--- src/rtl/id_stage_regfile_pipe.sv ---
// id_stage_regfile_pipe: MIPS decode stage with GRF, forwarding, branch compare and D/E register.
// Optional stall counter output enabled by defining ID_STALL_CNT_EN.
module id_stage_regfile_pipe #(
    parameter int DATA_W   = 32,
    parameter int REG_NUM  = 32,
    parameter int RD_PORTS = 2
) (
    input  logic                         clk,
    input  logic                         reset,
    input  logic [31:0]                  d_instr,
    input  logic [31:0]                  d_pc,
    input  logic                         d_valid,
    input  logic [5*RD_PORTS-1:0]        raddr,
    input  logic [2*RD_PORTS-1:0]        fwd_sel,
    input  logic [DATA_W-1:0]            m_fwd,
    input  logic [DATA_W-1:0]            w_fwd,
    input  logic                         we,
    input  logic [4:0]                   waddr,
    input  logic [DATA_W-1:0]            wdata,
    input  logic [2:0]                   br_mode,
    input  logic                         stall,
    input  logic                         flush,
    input  logic                         e_hold,
    output logic [DATA_W*RD_PORTS-1:0]   rdata,
    output logic                         br_taken,
    output logic [31:0]                  br_target,
    output logic [DATA_W*RD_PORTS-1:0]   e_rdata,
    output logic [31:0]                  e_instr,
    output logic [31:0]                  e_pc,
    output logic                         e_valid
`ifdef ID_STALL_CNT_EN
    ,
    output logic [31:0]                  stall_cnt
`endif
);
    logic [DATA_W-1:0] grf [REG_NUM];
    logic              w_ok;
    logic              bubble;
    logic              cmp;
    logic [DATA_W-1:0] a;
    logic [DATA_W-1:0] b;
    logic [31:0]       off;

    assign w_ok = we && waddr != 5'd0 && {1'b0, waddr} < 6'(REG_NUM);

    always_ff @(posedge clk) begin
        if (reset)
            for (int i = 0; i < REG_NUM; i++) grf[i] <= '0;
        else if (w_ok)
            grf[waddr] <= wdata;
    end

    // Forward muxes win over the same-cycle write-through bypass.
    for (genvar k = 0; k < RD_PORTS; k++) begin : g_rd
        logic [4:0] ra;
        logic [1:0] fs;
        logic       ok;
        assign ra = raddr[5*k +: 5];
        assign fs = fwd_sel[2*k +: 2];
        assign ok = ra != 5'd0 && {1'b0, ra} < 6'(REG_NUM);
        assign rdata[DATA_W*k +: DATA_W] = fs == 2'b10 ? m_fwd :
                                           fs == 2'b01 ? w_fwd :
                                           !ok ? '0 :
                                           (w_ok && waddr == ra) ? wdata : grf[ra];
    end

    assign a   = rdata[DATA_W-1:0];
    assign b   = rdata[2*DATA_W-1:DATA_W];
    assign off = {{14{d_instr[15]}}, d_instr[15:0], 2'b00};

    // Signed zero compares reduce to sign bit and zero test.
    always_comb begin
        cmp = br_mode == 3'd1 ? a == b :
              br_mode == 3'd2 ? a != b :
              br_mode == 3'd3 ? a[DATA_W-1] || a == '0 :
              br_mode == 3'd4 ? !a[DATA_W-1] && a != '0 :
              br_mode == 3'd5 ? a[DATA_W-1] :
              br_mode == 3'd6 ? !a[DATA_W-1] :
              br_mode == 3'd7;
        br_taken  = d_valid && cmp;
        br_target = br_mode == 3'd7 ? 32'(a) : d_pc + 32'd4 + off;
    end

    assign bubble = stall || flush || !d_valid;

    always_ff @(posedge clk) begin
        if (reset) begin
            e_valid <= 1'b0;
            e_instr <= '0;
            e_pc    <= '0;
            e_rdata <= '0;
        end else if (!e_hold) begin
            e_valid <= !bubble;
            e_instr <= bubble ? '0 : d_instr;
            e_pc    <= bubble ? '0 : d_pc;
            e_rdata <= bubble ? '0 : rdata;
        end
    end

`ifdef ID_STALL_CNT_EN
    always_ff @(posedge clk) begin
        if (reset)
            stall_cnt <= '0;
        else if (stall && !e_hold && stall_cnt != '1)
            stall_cnt <= stall_cnt + 32'd1;
    end
`endif
endmodule

--- config.mk ---
export PLATFORM = asap7
export DESIGN_NAME = id_stage_regfile_pipe
export DESIGN_NICKNAME = d
export VERILOG_FILES = /design/src/rtl/id_stage_regfile_pipe.sv
export SDC_FILE = /design/constraint.sdc
export NUM_CORES = 2
export LEC_CHECK = 0
export ABC_AREA = 1
export BUFFER_PORTS_ARGS = -buffer_cell BUFx2_ASAP7_75t_R
export CORE_AREA = 0.5 0.5 62.3 47.1
export CORNER = WC
export DETAILED_ROUTE_END_ITERATION = 10
export DIE_AREA = 0 0 62.8 47.6
export GPL_TIMING_DRIVEN = 0
export PLACE_DENSITY_LB_ADDON = 0.12
export SETUP_SLACK_MARGIN = 20.0
export SYNTH_ARGS = -nofsm -noshare
export SYNTH_HDL_FRONTEND = slang
export SYNTH_SLANG_ARGS = --single-unit
--- constraint.sdc ---
# times in ps, capacitances in fF
create_clock -name clk -period 1190 [get_ports clk]
set_input_delay 0 -clock clk [delete_from_list [all_inputs] [get_ports clk]]
set_output_delay 0 -clock clk [all_outputs]
set_load 1 [all_outputs]
# Word level (Yosys, flattened, before mapping)
# Memories as Yosys holds them, arrays and structs flattened.
# Cells that the tools add are included.
# word_totals
output_inout_bits	226
register_bits	129
mem_count	1
word_cells	65
mem_bits_rw	1024
inputBits	189
# classes
reduce_logical	17
muxes	26
add_sub_neg	2
n_eq_ne	15
# mem_list
name	words	width	read_ports	rd_clocked_by_memory_dff	wr	line	source
grf	32	32	2	0	32	36	logic [DATA_W-1:0] grf [REG_NUM];
# ops
cell	n
2-to-1 mux 32 bit	12
2-to-1 mux 64 bit	1
adder 32 x 3 -> 32 bit (second input constant)	1
adder 32 bit	1
== test 32 bit	1
zero test 32 bit	1
!= test 32 bit	1
nonzero test 32 bit	1
OR reduction 32 bit	1
nonzero test 5 bit	3
== test 3 bit (second input constant)	4
2-to-1 mux 1 bit	12
== test 5 bit	2
== test 3 x 2 -> 1 bit (second input constant)	2
logical AND 1 bit	5
2-to-1 mux 5 bit	1
== test 2 x 1 -> 1 bit (second input constant)	2
== test 2 bit (second input constant)	2
== test 3 x 1 -> 1 bit (second input constant)	1
zero test 1 bit	3
logical OR 1 bit	3

# Logic depth before layout (Yosys ltp)
# depth
depth_word	15
depth_mapped	23
ltp_nobuf	20

# Worst setup path before layout
# OpenSTA, ideal clock, no wires.
# synth_timing
path_type	input-to-output
startpoint	input raddr[5]
endpoint	output br_taken
path_buffers	4
slack_ps	630.7
stages	20
t_required_ps	1190.0
t_arrival_ps	559.3
cell_sequence	BUFx3 > BUFx2 > BUFx2 > BUFx2 > NOR2x1 > OAI21x1 > AOI21x1 > OAI21x1 > NAND2x1 > OAI21x1 > AOI21x1 > OAI21x1 > XNOR2x2 > NAND2x1 > NOR2x1 > NAND2x1 > NOR2x1 > NAND2x1 > AOI21x1 > AOI21x1
# synth_between
elab_chain_cells	10
word_cells_on_any_way	13
cone_classes	eq/ne (3); mux (6); reduce/logical (3); memory (1)
# synth_rtl
element	line	source
start: declaration	13	input logic [5*RD_PORTS-1:0] raddr,
parallel branches: the longest is 3 deep, another holds memory (32 x 32 bit)	-	
2-to-1 mux 32 bit *	63	!ok ? '0 :
2-to-1 mux 32 bit *	62	fs == 2'b01 ? w_fwd :
2-to-1 mux 32 bit *	61	assign rdata[DATA_W*k +: DATA_W] = fs == 2'b10 ? m_fwd :
!= test 32 bit	74	br_mode == 3'd2 ? a != b :
2-to-1 mux 1 bit	74	
2-to-1 mux 1 bit *	73	cmp = br_mode == 3'd1 ? a == b :
logical AND 1 bit *	80	br_taken = d_valid && cmp;
end: declaration	25	output logic br_taken,
# Mark *: on every way between the ends.

# Worst setup path after layout
# layout_timing
startpoint	input raddr[8]
endpoint	output br_taken
# Same word-level chain as after synthesis.

==> impl_metrics.env <==
export IMPL_ys_ff_latch=1121
export IMPL_viasPerCell=10.2
export IMPL_drt_iter0_markers=3402
export IMPL_synth_largest_area_cell="DFFHQNx1"
export IMPL_drt_pass1_iter_count=6
export IMPL_routedWlPerCell_um=6.11
export IMPL_cpMostUsedCell="NAND2x1"
export IMPL_cts_max_level=3
export IMPL_syn_to_final_growth_pct=10.5
export IMPL_vdd_ir_drop_max_mv=1.33
export IMPL_reg2reg_from="grf[30][0]$_SDFFCE_PN0P_"
export IMPL_rsz0062_at_grt="no"
export IMPL_root_buffer="BUFx16f"
export IMPL_finalPower_mw=2.43
export IMPL_cts_buffer_depth=3
export IMPL_globalplace_congestion=0.798
export IMPL_tightest_slew_ps=299
export IMPL_hold_start="wdata[28]"
export IMPL_dp_hpwl_um=52300
export IMPL_synth_cell_type_count=39
export IMPL_slowest_stage="INVx1"
export IMPL_design_area_mm2=0.00126
export IMPL_synthTopCellsByArea="DFFHQNx1 29%, AO32x1 11%, BUFx2 11%, OAI21x1 9.6%, NOR2x1 6.7%"
export IMPL_die_w_um=62.8
export IMPL_arrival_ps=1053
export IMPL_initial_utilization_pct=39.8
export IMPL_numPortBuffers=403
export IMPL_critPathKind="input port to output pin"
export IMPL_status="complete, no violations"
export IMPL_multi_input_area_um2=612
export IMPL_drtAntennaViolNets=0
export IMPL_power_density_mw_per_mm2=1930
export IMPL_worst_r2r_path_depth=13
export IMPL_critPathMaxStageDelay_ps=144
export IMPL_synth_most_common_cell="BUFx2"
export IMPL_yosysSeqAreaShare_pct=28.6
export IMPL_ioPinCount=415
export IMPL_r2r_end="e_rdata[0]$_SDFFE_PP0N_"
export IMPL_wirelength_um=71000
export IMPL_cts_setup_buffers=0
export IMPL_core_area_mm2=0.00287
export IMPL_vias=119000
export IMPL_track_usage_pct=27.1
export IMPL_fmax_ghz=0.950
export IMPL_drive_gt1_share_pct=33.6
export IMPL_setup_viol=0
export IMPL_end_kind="output pin"
export IMPL_fin_util_pct=44.0
export IMPL_crit_chain="BUFx3, INVx2, NAND2x1, INVx1, BUFx3, OAI21x1, NAND3x1, NOR2x1, OAI21x1, NAND2x1, AOI21x1, XNOR2x2, NAND2x1, NOR2x1, NAND2x1, NOR2x1, NAND2x1, AOI21x1, AOI21x1, BUFx2"
export IMPL_fill_cells=15400
export IMPL_start_kind="input port"
export IMPL_crit_buf_inv=5
export IMPL_area_sequential_um2=327
export IMPL_p_leak_nw=16400
export IMPL_holdWs_ps=20.4
export IMPL_netlist_area_leader_share_pct=28.6
export IMPL_rrSetupSlack_ps=607
export IMPL_cap_violations=0
export IMPL_grt_pass1_wl_um=86200
export IMPL_grt_pass1_vias=89200
export IMPL_slew_headroom_pct=6.57
export IMPL_insertion_delay_ps=147
export IMPL_cts_made_buffers=68
export IMPL_syn_area_mm2=0.00114
export IMPL_row_count=172
export IMPL_fp_dieH_um=47.6
export IMPL_async_flop_share_pct=0
export IMPL_diodes=0
export IMPL_syn_inst=10100
export IMPL_ys_flop_type="DFFHQNx1"
export IMPL_clk_pin_slew_ps=22
export IMPL_mappedNetlistNets=10300
export IMPL_avgSynthCellArea_um2=0.113
export IMPL_hold_violations=0
export IMPL_required_ps=1190
export IMPL_place_area_mm2=0.00119
export IMPL_fin_nets=11200
export IMPL_synth_warnings=1
export IMPL_cp_max_fo=10
export IMPL_cts_tree="built"
export IMPL_setup_tns_ps=0
export IMPL_grt_start_max_net_pins=24
export IMPL_hp_class="input port to flip-flop"
export IMPL_netlist_top_cells_count="1682 x BUFx2, 1335 x INVx1, 1121 x DFFHQNx1"
export IMPL_post_route_min_period_ps=1053
export IMPL_overflow=0
export IMPL_cp_top_family="buffers and inverters"
export IMPL_hold_depth=5
export IMPL_finalMaxSlewViolations=0
export IMPL_hold_path_end="grf[1][28]$_SDFFCE_PN0P_"
export IMPL_post_route_period_util_pct=88.5
export IMPL_drc=0
export IMPL_clkSinkCount=1121
export IMPL_skew_ps=15.9
export IMPL_dieArea_mm2=0.00299
[cells in the final DEF, fill, tap and decap left out, types with 141 or more instances in the layout]
| cell | n |
|---|---|
| AND2x2 | 596 |
| AOI211x1 | 141 |
| NOR2x1 | 872 |
| AOI21x1 | 625 |
| OAI21x1 | 940 |
| BUFx2 | 2576 |
| NAND2x1 | 696 |
| AO21x1 | 379 |
| DFFHQNx1 | 1121 |
| INVx1 | 1335 |
| AO32x1 | 1057 |
[flip-flops by register name, summed over array words and instances (netlist names)]
name,flops
e_instr,32
e_rdata,64
grf,992
e_pc,32
e_valid,1
[where the power goes]
| group | switching, mW | internal (mW) | total (mW) |
|---|---|---|---|
| clock | 0.365 | 0.579 | 0.945 |
| sequential | 0.00453 | 0.890 | 0.898 |
| combinational | 0.403 | 0.176 | 0.591 |
| total | 0.773 | 1.64 | 2.43 |
[final cells by class]
class / count / share of cell area [%]
Buffer: 1889 / 11.4
Tap cell: 518 / 1.20
Sequential cell: 1121 / 25.9
Timing Repair Buffer: 888 / 5.14
Clock inverter: 12 / 0.0775
Multi-Input combinational cell: 5736 / 48.5
Inverter: 1354 / 4.72
Clock buffer: 109 / 3.08
[tightest hold or removal path, cell delays in order]
cell and delay (ps):
BUFx2 23, BUFx2 35, BUFx2 52, AO32x1 44
BUFx2 27
[stage by stage]
step                      cells  setup slack [ps]
final                     11600               137
after global placement    11000               183
after floorplan           10100               631
after global routing      11600               141
after CTS                 11600               181
after detailed placement  11000               181
[how the worst max path moves through the flow]
| stage | start | end | slack, ps | cells past startpoint |
|---|---|---|---|---|
| 5_1_grt | raddr[8] | br_taken | 141 | 20 |
| 4_1_cts | raddr[7] | br_taken | 181 | 20 |
| 3_5_place_dp | raddr[7] | br_taken | 181 | 20 |
| 6_report | raddr[8] | br_taken | 137 | 20 |
| 2_1_floorplan | raddr[5] | br_taken | 631 | 20 |
| 3_3_place_gp | raddr[7] | br_taken | 183 | 20 |
[metal layers]
layer,global-route usage [%],share of wire (%),wire length [µm],vias to the layer above
M2,53.0,29,20600,62700
M4,28.2,25,17800,3688
M5,12.1,7.7,5490,765
M1,-,-,-,34800
M6,2.10,1.8,1280,27
M3,42.2,36,25800,16700
M7,0.118,0.066,47,-
[cells by family after synthesis]
group	Yosys count	share of synthesized area, %
compound gates	3281	33.3
xor+xnor	124	1.74
fa+ha+maj	1	0.0179
buf+inv	3243	17.8
flops	1121	28.6
simple gates	2330	18.5
[what timing repair did]
item	4_1_cts	5_1_grt
hold buffers	483	0
resized for setup	0	0
hold endpoints to repair	1005	0
(Power assumes the default switching activity.)
